===== src/rtl/ex_mem_stage.sv =====
// Execute stage (ALU, branch target, destination select) plus the EX/MEM pipeline register.
// Optional operand forwarding from MEM/WB is enabled by defining EX_FORWARDING_EN.
module ex_mem_stage #(
  parameter int XLEN  = 32,
  parameter int RADDR = 5
) (
  input  logic             clk,
  input  logic             reset,
  input  logic             stall,
  input  logic             flush,
  input  logic             wb_RegWrite,
  input  logic             wb_MemToReg,
  input  logic             mem_MemRead,
  input  logic             mem_MemWrite,
  input  logic             ex_RegDst,
  input  logic             ex_AluSrc,
  input  logic             ex_branch,
  input  logic [1:0]       ex_AluOp,
  input  logic [XLEN-1:0]  pc4,
  input  logic [XLEN-1:0]  read_data1,
  input  logic [XLEN-1:0]  read_data2,
  input  logic [15:0]      immediate,
  input  logic [RADDR-1:0] rs,
  input  logic [RADDR-1:0] rt,
  input  logic [RADDR-1:0] rd,
  input  logic [RADDR-1:0] fwd_mem_rd,
  input  logic [RADDR-1:0] fwd_wb_rd,
  input  logic             fwd_mem_we,
  input  logic             fwd_wb_we,
  input  logic [XLEN-1:0]  fwd_mem_data,
  input  logic [XLEN-1:0]  fwd_wb_data,
  output logic             wb_RegWrite_out,
  output logic             wb_MemToReg_out,
  output logic             mem_MemRead_out,
  output logic             mem_MemWrite_out,
  output logic             branch_out,
  output logic             zero_out,
  output logic [XLEN-1:0]  alu_result_out,
  output logic [XLEN-1:0]  branch_target_out,
  output logic [XLEN-1:0]  store_data_out,
  output logic [RADDR-1:0] dest_out,
  output logic             valid_out
);

  logic [XLEN-1:0]  w_immExt;
  logic [XLEN-1:0]  w_opA;
  logic [XLEN-1:0]  w_regB;
  logic [XLEN-1:0]  w_opB;
  logic [XLEN-1:0]  w_aluResult;
  logic [XLEN-1:0]  w_branchTarget;
  logic [RADDR-1:0] w_dest;
  logic [5:0]       w_funct;

  assign w_immExt = {{(XLEN-16){immediate[15]}}, immediate};
  assign w_funct  = immediate[5:0];

`ifdef EX_FORWARDING_EN
  // Register 0 is hardwired to zero, so it is never a forwarding candidate.
  always_comb begin
    w_opA = read_data1;
    if (fwd_mem_we && (fwd_mem_rd == rs) && (rs != '0))
      w_opA = fwd_mem_data;
    else if (fwd_wb_we && (fwd_wb_rd == rs) && (rs != '0))
      w_opA = fwd_wb_data;
  end

  always_comb begin
    w_regB = read_data2;
    if (fwd_mem_we && (fwd_mem_rd == rt) && (rt != '0))
      w_regB = fwd_mem_data;
    else if (fwd_wb_we && (fwd_wb_rd == rt) && (rt != '0))
      w_regB = fwd_wb_data;
  end
`else
  logic w_unusedFwd;
  assign w_unusedFwd = &{1'b0, fwd_mem_rd, fwd_wb_rd, fwd_mem_we, fwd_wb_we,
                         fwd_mem_data, fwd_wb_data, rs};
  assign w_opA  = read_data1;
  assign w_regB = read_data2;
`endif

  assign w_opB          = ex_AluSrc ? w_immExt : w_regB;
  assign w_branchTarget = pc4 + (w_immExt << 2);
  assign w_dest         = ex_RegDst ? rd : rt;

  always_comb begin
    w_aluResult = '0;
    unique case (ex_AluOp)
      2'b00: w_aluResult = w_opA + w_opB;
      2'b01: w_aluResult = w_opA - w_opB;
      2'b11: w_aluResult = w_opA | w_opB;
      2'b10: begin
        case (w_funct)
          6'b100000: w_aluResult = w_opA + w_opB;
          6'b100010: w_aluResult = w_opA - w_opB;
          6'b100100: w_aluResult = w_opA & w_opB;
          6'b100101: w_aluResult = w_opA | w_opB;
          6'b100111: w_aluResult = ~(w_opA | w_opB);
          6'b101010: w_aluResult = {{(XLEN-1){1'b0}},
                                    ($signed(w_opA) < $signed(w_opB))};
          default:   w_aluResult = '0;
        endcase
      end
      default: w_aluResult = '0;
    endcase
  end

  // Flush only kills the side-effecting controls; data fields are left as-is.
  always_ff @(posedge clk or negedge reset) begin
    if (!reset) begin
      wb_RegWrite_out   <= 1'b0;
      wb_MemToReg_out   <= 1'b0;
      mem_MemRead_out   <= 1'b0;
      mem_MemWrite_out  <= 1'b0;
      branch_out        <= 1'b0;
      zero_out          <= 1'b0;
      alu_result_out    <= '0;
      branch_target_out <= '0;
      store_data_out    <= '0;
      dest_out          <= '0;
      valid_out         <= 1'b0;
    end else if (flush) begin
      wb_RegWrite_out   <= 1'b0;
      mem_MemRead_out   <= 1'b0;
      mem_MemWrite_out  <= 1'b0;
      branch_out        <= 1'b0;
      valid_out         <= 1'b0;
    end else if (!stall) begin
      wb_RegWrite_out   <= wb_RegWrite;
      wb_MemToReg_out   <= wb_MemToReg;
      mem_MemRead_out   <= mem_MemRead;
      mem_MemWrite_out  <= mem_MemWrite;
      branch_out        <= ex_branch;
      zero_out          <= (w_aluResult == '0);
      alu_result_out    <= w_aluResult;
      branch_target_out <= w_branchTarget;
      store_data_out    <= w_regB;
      dest_out          <= w_dest;
      valid_out         <= 1'b1;
    end
  end

endmodule


===== config.mk =====
export PLATFORM = asap7
export DESIGN_NAME = ex_mem_stage
export DESIGN_NICKNAME = d
export VERILOG_FILES = /design/src/rtl/ex_mem_stage.sv
export SDC_FILE = /design/constraint.sdc
export NUM_CORES = 1
export LEC_CHECK = 0
export BUFFER_PORTS_ARGS = -buffer_cell BUFx2_ASAP7_75t_R
export CAP_MARGIN = 20
export CORE_MARGIN = 2
export CORE_UTILIZATION = 52
export CORNER = TC
export DETAILED_ROUTE_END_ITERATION = 16
export HOLD_SLACK_MARGIN = 10.0
export PLACE_DENSITY = 0.8
export RECOVER_POWER = 25
export SLEW_MARGIN = 20
export SYNTH_ARGS = -nofsm -noshare
export SYNTH_HDL_FRONTEND = slang
export SYNTH_SLANG_ARGS = --single-unit

===== constraint.sdc =====
# times in ps, capacitances in fF
create_clock -name clk -period 810 [get_ports clk]
set_clock_uncertainty 20 [all_clocks]
set_input_delay 162 -clock clk [delete_from_list [all_inputs] [get_ports clk]]
set_output_delay 162 -clock clk [all_outputs]
set_load 2 [all_outputs]

# ---- Yosys cells after proc, flatten, opt, wreduce, memory -nomap -nowiden
# Index checks and enable logic that the tools add are counted.
dict set report totals {
  register_bits 108
  elab_cells 47
}
dict set report op_classes {
  n_addsub 3
  magnitude_cmp 1
  eq_ne 10
  mux 14
  n_bitwise 5
  n_reduce_logical 3
}
# cell count
set op_table {}
lappend op_table {{32-bit one-hot mux with 6 select lines} 1}
lappend op_table {{32-bit one-hot mux with 4 select lines} 1}
lappend op_table {{32-bit adder} 2}
lappend op_table {{6-bit == test, second input constant} 6}
lappend op_table {{32-bit AND} 1}
lappend op_table {{32-bit logical NOT} 1}
lappend op_table {{32-bit < comparator} 1}
lappend op_table {{32-bit two-way mux} 1}
lappend op_table {{32-bit NOT} 1}
lappend op_table {{32-bit bitwise OR} 1}
lappend op_table {{32-bit subtractor} 1}
lappend op_table {{1-bit two-way mux} 10}
lappend op_table {{5-bit two-way mux} 1}
lappend op_table {{2-bit == test, second input constant} 2}
lappend op_table {{2-bit by 1-bit == test with 1-bit output, second input constant} 1}
lappend op_table {{2-bit logical NOT} 1}
lappend op_table {{2-bit by 1-bit inequality test with 1-bit output, second input constant} 1}
lappend op_table {{1-bit NOT} 2}
lappend op_table {{2-bit AND reduction} 1}

# ---- Longest topological paths before layout
# Gate-level depths: netlist of the first run.
dict set report logic_depth {
  word_depth 6
  ltp_mapped 22
  mapped_depth_nobuf 19
}

# ---- Worst setup path after synthesis of the first run
# No wires, ideal clock.
dict set report synth_timing {
  kind {input-to-reg}
  startpoint {input immediate[0]}
  endpoint {register branch_target_out[24]}
  setup_time_ps 19.1
  t_arrival_ps 753.2
  t_required_ps 770.9
  path_slack_ps 17.7
  stages 22
  path_cell_list {BUFx2 BUFx2 BUFx2 AND2x2 FAx1 INVx1 FAx1 INVx1 FAx1 INVx1 MAJx2 MAJx2 AO21x1 AO32x1 AO21x1 MAJx2 OA21x2 OA22x2 OR4x1 AO21x1 XNOR2x2 AO21x1}
}
dict set report synth_between {
  elab_chain_cells 1
}
# element line_no
set synth_lines {}
lappend synth_lines {{start: declaration} 22} ;# input logic [15:0] immediate,
lappend synth_lines {{32-bit adder} 83} ;# assign w_branchTarget = pc4 + (w_immExt << 2);
lappend synth_lines {{end signal: assignment} 136} ;# branch_target_out <= w_branchTarget;
lappend synth_lines {{end: declaration} 39} ;# output logic [XLEN-1:0] branch_target_out,
# Every way passes these cells.
# A chain may end at the register's enable or synchronous reset.

# ---- Worst setup path in the final report of the first run
dict set report layout_timing {
  startpoint {input immediate[0]}
  endpoint {register branch_target_out[30]}
}
# Same word-level chain as after synthesis.

==> run_results.csv, run 1 <==
group,metric,value,unit
sta,final-setup-viol-count,0,
floorplanning,die_h,24.4,um
floorplanning,initial_core_util,53.1,%
grt,grt-ovfl-total,0,
route,drt_iter0_markers,627,
worst_setup_path,crit_path_max_fanout,6,
finish,drive_gt1_share,43.5,%
worst_setup_path,critPathSlowestCell,"MAJx2",
sta,maxSlewHeadroom,-6.92,%
finish,multiInputGateArea,157,um2
clock_tree,cts_sinks,108,
clock_tree,cts_setup_buffers,0,
sta,setup_ws,125,ps
synthesis,ys_ff_latch,108,
route,drc_errors,0,
synthesis,synth_top_area_share,19.0,%
finish,most-common-layout-cells,"BUFx2 (243), AO21x1 (227), INVx1 (188)",
finish,regArea,40.9,um2
clock_tree,cts_tree,"done",
clock_tree,clk_latency,74,ps
synthesis,syn_area_per_cell,0.118,um2
route,vias,18999,
synthesis,synth.largest_area_cell,"DFFASRHQNx1",
grt,grt_use_m3,24.3,%
floorplanning,die_w,24.4,um
clock_tree,clk_pin_slew,32,ps
clock_tree,clockRootBuffer,"BUFx4",
floorplanning,ios,324,
finish,num_antenna_cells,0,
clock_tree,htree_num_levels,3,
route,ant_nets,0,
finish,fin_cells,2248,
worst_setup_path,timing.critical_path.cells,"BUFx2 -> AND2x2 -> FAx1 -> INVx1 -> FAx1 -> INVx1 -> FAx1 -> INVx1 -> MAJx2 -> MAJx2 -> AO21x1 -> AO32x1 -> AO21x1 -> MAJx2 -> AO21x1 -> AND5x1 -> OA21x2 -> AO21x1 -> AO21x1 -> OA211x2",
synthesis,async_flop_share,100,%
grt,grt_use_m2,28.3,%
floorplanning,design.die.area,593,um2
sta,slew_violations,74,
route,first_pass_iters,4,
worst_setup_path,cp_top_family,"compound AO/OA/AOI/OAI gates",
synthesis,synthDistinctLibCells,46,
grt,grt_pass1_vias,16492,
synthesis,ys_warn_count,1,
placed_design,preCtsSetupSlack,44.5,ps
sta,period_needed,685,ps
grt,grt_use_m4,3.66,%
grt,grt_busiest_layer,"M2",
finish,fin_util,58.7,%
sta,rsz0062_at_grt,"false",
min_path,holdCritPathClass,"reg -> reg",
clock_tree,cts_resized,0,
finish,finalInstanceArea,238,um2
placed_design,dp_cells,2232,
worst_setup_path,crit_arrival,734,ps
worst_setup_path,cp-end-kind,"register",
sta,timing.final.crit_share,84.5,%
outcome,status,"complete, but fails checks",
finish,layout_commonest_cell,"BUFx2",
power,p_per_area,2860,nW/um2
finish,nNetsFinal,2315,
sta,max_freq,1460,MHz
worst_setup_path,slowest_delay,40,ps
synthesis,ys_top_cells_by_area,"DFFASRHQNx1 (19%), AO21x1 (9.2%), XNOR2x2 (9.1%), AND2x2 (7.0%), OA21x2 (4.7%)",
sta,setup_tns,0,ps
placed_design,hpwlAfterDp,5.04,mm
placed_design,gp_congestion,0.619,
worst_setup_path,worst-path-buf-inv,4,
outcome,violations,"max-slew violations",
clock_tree,cts_made_buffers,9,
power,p_leak,172,nW
route,via_per_inst,8.45,
floorplanning,std_cell_rows,74,
floorplanning,core,406,um2
finish,fillers,2209,
placed_design,port_buffers,242,
worst_setup_path,worst-setup-path-type,"in -> reg",
job,maxCapViolations,0,
finish,areaGrowthSynthToFinish,10.5,%
power,ir_drop,1.28,mV
worst_setup_path,cp.required,859,ps
power,power,682,uW
synthesis,synthFlopType,"DFFASRHQNx1",
clock_tree,ctsHoldBuffers,0,
clock_tree,clockBufferDepth,2,
grt,grt_max_degree,74,
worst_setup_path,critPathLaunchType,"primary input",
grt,grt_pass1_wl,9.24,mm
synthesis,yosysSeqAreaShare,19.0,%
route,wl_per_cell,2.80,um
sta,tightest_slew,342,ps
placed_design,place_area,236,um2
synthesis,synthCells,1825,
route,drt_wl_total,6.29,mm
worst_setup_path,crit_top_cell,"AO21x1",
sta,hold_violations,0,
grt,grt_use_total,12.2,%
synthesis,syn_area,215,um2
sta,whs,35.7,ps
-- worst reg2reg max path: stages (launching register included) --
cell and delay [ps]:
DFFASRHQNx1 62, INVx1 17, NAND2x1 11, OA21x2 20, NOR2x1 10
-- sequential cells by signal, indices dropped and copies added, names as in the netlist --
register	cells
zero_out	1
branch_out	1
dest_out	5
wb_MemToReg_out	1
mem_MemWrite_out	1
wb_RegWrite_out	1
store_data_out	32
branch_target_out	32
mem_MemRead_out	1
valid_out	1
alu_result_out	32
-- per-layer routing --
metal	wire length (um)	up-vias
M3	2940	1644
M7	0	-
M1	-	6878
M2	2160	10258
M6	11	0
M5	261	10
M4	914	209
-- power breakdown --
group	switching [mW]	internal, mW
clock network	0.0627	0.0304
registers	0.0113	0.163
logic	0.214	0.200
-- cells in the mapped netlist, types with 8 or more instances --
library cell and instances:
OA21x2 99, AND2x2 173, NAND2x1 94, AO21x1 227
BUFx2 110, NOR3x1 9, OR4x1 17, AO32x1 33
XNOR2x2 122, OR2x2 36, AO221x1 51, INVx1 189
DFFASRHQNx1 108, AO31x2 16, AO22x1 18, AO211x2 9
OR5x1 8, XOR2x2 33, NOR2x1 59, AND3x1 77
OA22x2 9, AND4x1 33, MAJx2 70, OA211x2 42
AND5x1 13, AOI21x1 34, OR3x1 50, OAI21x1 25
-- logic make-up after synthesis --
logic type / after synthesis / share of synthesized area [%]
adders and majority gates: 74 / 4.64
xor gates and xnor gates: 159 / 11.9
buffers and inverters: 307 / 8.02
other: 1 / 0.0203
DFF: 108 / 19.0
AOI/OAI and AO/OA: 598 / 31.8
and+or+nand+nor: 578 / 24.7
-- cell type report --
| class | count | share of cell area (%) |
|---|---|---|
| Sequential cell | 108 | 17.2 |
| Clock buffer | 10 | 0.472 |
| Tie cell | 108 | 1.98 |
| Clock inverter | 6 | 0.447 |
| Inverter | 189 | 3.48 |
| Timing Repair Buffer | 270 | 8.56 |
| Multi-Input combinational cell | 1409 | 66.0 |
| Tap cell | 148 | 1.81 |
-- path summary, 6_finish.rpt --
path | from | end | depth (start not counted) | slack, ps
min reg2reg | dest_out[0] | dest_out[0] | 1 | 36
min in group asynchronous | reset | branch_target_out[7] | 1 | 80
max | immediate[0] | branch_target_out[30] | 20 | 125
min | dest_out[0] | dest_out[0] | 1 | 36
max in group asynchronous | reset | alu_result_out[17] | 2 | 473
max reg2reg | branch_out | branch_out | 4 | 657
No activity file was read; power rests on OpenSTA's default activity.
==> run 2, diff against run 1 <==
--- a/config.mk
+++ b/config.mk
@@ -8,11 +8,11 @@
 export BUFFER_PORTS_ARGS = -buffer_cell BUFx2_ASAP7_75t_R
 export CAP_MARGIN = 20
 export CORE_MARGIN = 2
-export CORE_UTILIZATION = 52
+export CORE_UTILIZATION = 58
 export CORNER = TC
 export DETAILED_ROUTE_END_ITERATION = 16
 export HOLD_SLACK_MARGIN = 10.0
-export PLACE_DENSITY = 0.8
+export PLACE_DENSITY = 0.84
 export RECOVER_POWER = 25
 export SLEW_MARGIN = 20
 export SYNTH_ARGS = -nofsm -noshare
==> constraint.sdc (replaced) <==
# times in ps, capacitances in fF
create_clock -name clk -period 690 [get_ports clk]
set_clock_uncertainty 20 [all_clocks]
set_input_delay 138 -clock clk [delete_from_list [all_inputs] [get_ports clk]]
set_output_delay 138 -clock clk [all_outputs]
set_load 2 [all_outputs]
==> run_results.csv, run 2 (same netlist as run 1, synthesis figures left out) <==
group,metric,value,unit
floorplanning,core,362,um2
clock_tree,clk_latency,73,ps
sta,rsz0062_at_grt,"false",
placed_design,gp_congestion,0.632,
worst_setup_path,cp.required,726,ps
clock_tree,cts_tree,"done",
power,p_leak,190,nW
sta,slew_violations,0,
route,drt_wl_total,6.28,mm
min_path,holdCritPathClass,"reg -> reg",
route,wl_per_cell,2.64,um
worst_setup_path,r2r_slack,537,ps
clock_tree,clockRootBuffer,"BUFx4",
clock_tree,cts_sinks,108,
route,first_pass_iters,4,
grt,grt-ovfl-total,0,
clock_tree,htree_num_levels,3,
grt,grt_use_total,13.4,%
finish,fin_util,69.1,%
placed_design,port_buffers,242,
clock_tree,cts_resized,0,
job,maxCapViolations,0,
worst_setup_path,crit_path_max_fanout,6,
power,p_per_area,3360,nW/um2
sta,maxSlewHeadroom,14.7,%
worst_setup_path,critPathLaunchType,"primary input",
sta,hold_violations,0,
grt,grt_max_degree,65,
worst_setup_path,slowest_delay,38,ps
grt,grt_pass1_wl,9.26,mm
sta,period_needed,652,ps
finish,fillers,1988,
floorplanning,design.die.area,542,um2
finish,drive_gt1_share,47.0,%
route,drc_errors,0,
worst_setup_path,crit_top_cell,"AO21x1",
sta,setup_tns,0,ps
clock_tree,ctsHoldBuffers,0,
route,via_per_inst,8.27,
finish,layout_commonest_cell,"BUFx2",
finish,most-common-layout-cells,"BUFx2 (243), AO21x1 (226), INVx1 (188)",
floorplanning,initial_core_util,59.5,%
sta,max_freq,1530,MHz
sta,tightest_slew,273,ps
worst_setup_path,timing.critical_path.cells,"BUFx2 -> AND2x4 -> FAx1 -> INVx1 -> FAx1 -> INVx1 -> FAx1 -> INVx1 -> MAJx2 -> MAJx2 -> AO21x1 -> AO32x1 -> AO21x1 -> MAJx2 -> OA21x2 -> OA22x2 -> OR4x1 -> AO21x1 -> XNOR2x2 -> AO21x1",
clock_tree,clk_pin_slew,35,ps
floorplanning,die_h,23.3,um
floorplanning,ios,324,
power,power,841,uW
power,ir_drop,1.27,mV
grt,grt_pass1_vias,17051,
finish,areaGrowthSynthToFinish,16.2,%
worst_setup_path,critPathSlowestCell,"AO32x1",
outcome,status,"complete, no violations",
placed_design,hpwlAfterDp,5.10,mm
floorplanning,die_w,23.3,um
route,vias,19665,
sta,final-setup-viol-count,0,
clock_tree,clockBufferDepth,2,
finish,top_regs,"alu_result_out: 32 flops, branch_target_out: 32 flops, store_data_out: 32 flops",
clock_tree,cts_setup_buffers,0,
sta,timing.final.crit_share,94.4,%
route,drt_iter0_markers,481,
clock_tree,cts_made_buffers,9,
route,ant_nets,0,
finish,num_antenna_cells,0,
worst_setup_path,cp-end-kind,"register",
floorplanning,std_cell_rows,70,
worst_setup_path,crit_arrival,687,ps
finish,nNetsFinal,2454,
worst_setup_path,worst-setup-path-type,"in -> reg",
[run 2: cell count changes in the layout (fill, tap and decap cells not counted), moves of 2 or more]
cell / change
BUFx10: -2
INVx4: -2
INVx5: +3
BUFx6f: +10
BUFx3: +129
[run 2: critical path: cells and delay by family]
family                     cells  cell delay, ps
AOI/OAI and AO/OA              7             187
xor gates and xnor gates       1              29
adders and majority gates      6             185
buffers and inverters          4              83
and+or+nand+nor                2              60
[run 2: routing by layer]
metal | vias up | global-route usage (%) | routed length, um
M7 | - | 0 | 0
M6 | 0 | 0 | 2
M5 | 6 | 4.24 | 313
M4 | 290 | 3.83 | 981
M3 | 1826 | 26.6 | 2930
M2 | 10386 | 30.5 | 2060
M1 | 7157 | - | -
[run 2: layout make-up]
type / count / area, um2 / area share, %
Clock inverter: 6 / 0.671 / 0.268
Inverter: 189 / 8.28 / 3.31
Tie cell: 108 / 4.72 / 1.89
Multi-Input combinational cell: 1409 / 157 / 62.8
Timing Repair Buffer: 409 / 33.3 / 13.3
Sequential cell: 108 / 40.9 / 16.3
Tap cell: 140 / 4.08 / 1.63
Clock buffer: 10 / 1.09 / 0.437
[run 2: stage by stage]
step	setup WS (ps)	cell area [um2]	hold slack, ps	cells
floorplan	-37.7	221	35.2	1932
global placement	-31.6	248	36.8	2361
detailed placement	-42.7	248	38.1	2361
CTS	40.1	250	36.4	2377
global route	26.3	250	37.0	2379
finish	38.3	250	36.2	2379
[run 2: worst paths after layout]
check	end	cells after the start	from
setup / recovery	branch_target_out[24]	20	pc4[2]
hold / removal	dest_out[4]	1	dest_out[4]
setup reg to reg	branch_target_out[10]	3	branch_target_out[10]
hold reg to reg	dest_out[4]	1	dest_out[4]
max in group asynchronous	alu_result_out[15]	2	reset
min in group asynchronous	store_data_out[9]	1	reset
[run 2: power breakdown]
group	total (mW)	internal (mW)	switching, mW
registers	0.205	0.191	0.0134
clock network	0.111	0.0349	0.0764
logic	0.525	0.266	0.259
==> run 3, diff against run 2 <==
--- a/config.mk
+++ b/config.mk
@@ -5,11 +5,13 @@
 export SDC_FILE = /design/constraint.sdc
 export NUM_CORES = 1
 export LEC_CHECK = 0
+export ABC_AREA = 1
 export BUFFER_PORTS_ARGS = -buffer_cell BUFx2_ASAP7_75t_R
 export CAP_MARGIN = 20
 export CORE_MARGIN = 2
-export CORE_UTILIZATION = 58
+export CORE_UTILIZATION = 59
 export CORNER = TC
+export CTS_BUF_LIST = BUFx8_ASAP7_75t_R BUFx16f_ASAP7_75t_R
 export DETAILED_ROUTE_END_ITERATION = 16
 export HOLD_SLACK_MARGIN = 10.0
 export PLACE_DENSITY = 0.84
==> run_results.csv, run 3 <==
group,metric,value,unit
power,p_switching,415,uW
min_path,min_delay_worst_endpoint,"alu_result_out[2]",
synthesis,synthDistinctLibCells,39,
clock_tree,clk_latency,61,ps
grt,grt-ovfl-total,0,
worst_setup_path,rr_startpoint,"zero_out",
worst_setup_path,crit_path_max_fanout,13,
clock_tree,cts_tree,"done",
finish,drive_gt1_share,21.7,%
floorplanning,std_cell_rows,74,
sta,hold_violations,0,
job,maxCapViolations,0,
floorplanning,ios,324,
finish,areaGrowthSynthToFinish,11.5,%
sta,setup_tns,0,ps
worst_setup_path,worstRegToRegCells,2,
sta,rsz0062_at_grt,"false",
placed_design,dp_cells,2724,
grt,grt_max_degree,98,
route,m3_length,3.12,mm
finish,nNetsFinal,2808,
route,first_pass_iters,4,
route,drt_iter0_markers,352,
power,switching_share,49.2,%
worst_setup_path,cp.required,713,ps
clock_tree,clockBufferDepth,2,
grt,grt_use_total,13.5,%
worst_setup_path,worst-path-buf-inv,4,
worst_setup_path,slowest_delay,44,ps
floorplanning,die_w,24.4,um
route,via_per_inst,7.54,
floorplanning,design.die.area,593,um2
finish,fin_cells,2741,
worst_setup_path,critPathLaunchType,"primary input",
worst_setup_path,cp_top_family,"simple AND/OR/NAND/NOR gates",
power,p_comb_share,60.0,%
synthesis,ys_ff_latch,108,
power,p_per_area,3100,nW/um2
clock_tree,ctsHoldBuffers,0,
synthesis,ys_warn_count,1,
clock_tree,cts_resized,0,
sta,slew_violations,36,
clock_tree,clk_pin_slew,21,ps
route,ant_nets,0,
sta,period_needed,600,ps
synthesis,synth.largest_area_cell,"DFFASRHQNx1",
outcome,violations,"max-slew violations",
floorplanning,core,406,um2
sta,timing.final.crit_share,87.0,%
synthesis,synthFlopType,"DFFASRHQNx1",
route,vias,20665,
min_path,min_path_cells,1,
route,drt_wl_total,6.77,mm
power,p_leak,186,nW
route,drc_errors,0,
floorplanning,die_h,24.4,um
route,dr_wl_m4,1.19,mm
synthesis,synth_top_area_share,16.7,%
grt,grt_pass1_vias,18937,
worst_setup_path,timing.critical_path.cells,"BUFx3 -> BUFx3 -> NOR2x1 -> INVx1 -> AOI21x1 -> NOR2x2 -> NOR2x1 -> NAND2x1 -> INVx1 -> NAND2x1 -> NOR2x1 -> OAI21x1 -> NAND3x1 -> NAND3x1 -> AOI21x1 -> OAI21x1 -> NAND2x1 -> NOR2x1 -> NAND3x1 -> OAI21x1",
route,wl_per_cell,2.47,um
placed_design,gp_congestion,0.664,
synthesis,syn_area,245,um2
outcome,status,"complete, but fails checks",
power,seq_power_share,24.4,%
worst_setup_path,crit_top_cell,"NOR2x1",
finish,fillers,2209,
clock_tree,cts_setup_buffers,0,
clock_tree,clockRootBuffer,"BUFx8",
route,m2_length,2.15,mm
synthesis,yosysSeqAreaShare,16.7,%
worst_setup_path,cp-end-kind,"register",
synthesis,ys_top_cells_by_area,"DFFASRHQNx1 (17%), OAI21x1 (12%), AOI21x1 (12%), NOR2x1 (11%), NAND2x1 (9.2%)",
worst_setup_path,crit_arrival,623,ps
worst_setup_path,critPathSlowestCell,"BUFx3",
clock_tree,cts_made_buffers,9,
grt,grt_pass1_wl,10.2,mm
sta,final-setup-viol-count,0,
synthesis,synth_most_common_cell,"INVx1",
worst_setup_path,r2r_slack,536,ps
power,ir_drop,1.37,mV
clock_tree,htree_num_levels,3,
finish,layout_commonest_cell,"INVx1",
synthesis,synthCells,2254,
sta,max_freq,1670,MHz
placed_design,port_buffers,242,
synthesis,syn_area_per_cell,0.109,um2
power,pwr-share-clk,15.7,%
worst_setup_path,r2r_end,"zero_out",
floorplanning,initial_core_util,60.3,%
finish,most-common-layout-cells,"INVx1 (391), NOR2x1 (321), NAND2x1 (257)",
finish,multiInputGateArea,180,um2
synthesis,ys_top_cells_by_count,"INVx1 (392), NOR2x1 (321), NAND2x1 (257)",
sta,maxSlewHeadroom,-12.3,%
sta,tightest_slew,359,ps
finish,num_antenna_cells,0,
clock_tree,cts_sinks,108,
finish,top_regs,"alu_result_out: 32 flops, branch_target_out: 32 flops, store_data_out: 32 flops",
placed_design,hpwlAfterDp,5.90,mm
power,p_int,429,uW
finish,regArea,40.9,um2
synthesis,async_flop_share,100,%
worst_setup_path,worstSetupStartpoint,"ex_AluSrc",
min_path,hold_start,"alu_result_out[2]",
min_path,holdCritPathClass,"reg -> reg",
worst_setup_path,worst-setup-path-type,"in -> reg",
-- run 3: per-layer routing --
layer | part of all wire (%) | track usage [%]
M2 | 32 | 30.0
M3 | 46 | 26.4
M4 | 18 | 5.86
M5 | 4.4 | 3.85
M6 | 0.10 | 0
M7 | 0 | 0
-- run 3: cell type report --
| class | instances | share of cell area, % |
|---|---|---|
| Tie cell | 108 | 1.73 |
| Tap cell | 148 | 1.58 |
| Inverter | 398 | 6.43 |
| Timing Repair Buffer | 280 | 8.01 |
| Sequential cell | 108 | 15.0 |
| Clock buffer | 9 | 0.578 |
| Multi-Input combinational cell | 1683 | 66.1 |
| Clock inverter | 7 | 0.535 |
-- run 3: power by group through the flow --
| stage | clock (mW) | combinational (mW) | sequential, mW |
|---|---|---|---|
| 3_5_place_dp | 0 | 0.502 | 0.210 |
| 4_1_cts | 0.134 | 0.504 | 0.206 |
| 6_report | 0.132 | 0.506 | 0.206 |
| 3_3_place_gp | 0 | 0.495 | 0.209 |
| 5_1_grt | 0.140 | 0.529 | 0.208 |
| 2_1_floorplan | 0 | 0.395 | 0.208 |
-- run 3: how the worst max path moves through the flow --
| stage | end | slack [ps] | cells past startpoint |
|---|---|---|---|
| 2_1_floorplan | zero_out | 94 | 21 |
| 3_3_place_gp | zero_out | 39 | 20 |
| 3_5_place_dp | zero_out | 30 | 20 |
| 4_1_cts | zero_out | 99 | 20 |
| 5_1_grt | zero_out | 72 | 20 |
| 6_report | zero_out | 90 | 20 |
-- run 3: through the flow --
step | utilization, % | worst slack (ps) | power, mW | cell area (um2) | hold slack (ps)
after detailed placement | 66.4 | 30.4 | 0.712 | 269 | 37.1
after CTS | 67.1 | 99.1 | 0.843 | 272 | 36.5
final | 67.2 | 89.5 | 0.844 | 273 | 35.9
after floorplan | - | 94.0 | 0.602 | 249 | 34.8
after global placement | 66.4 | 38.6 | 0.705 | 269 | 37.0
after global routing | 67.2 | 71.8 | 0.876 | 273 | 39.3
-- run 3: cell families after synthesis --
group,after synthesis,synth area share [%]
AO/OA/AOI/OAI,767,34.9
XOR/XNOR,59,3.87
other,1,0.0179
AND/OR/NAND/NOR,840,33.9
buffers and inverters,462,9.54
flip-flops,108,16.7
adder cells (fa/ha/maj),17,1.03
-- run 3: worst register-to-register path, delay by kind of cell (launching register included) --
kind | cells | stage delay, ps
DFF | 1 | 71
AOI/OAI and AO/OA | 2 | 48
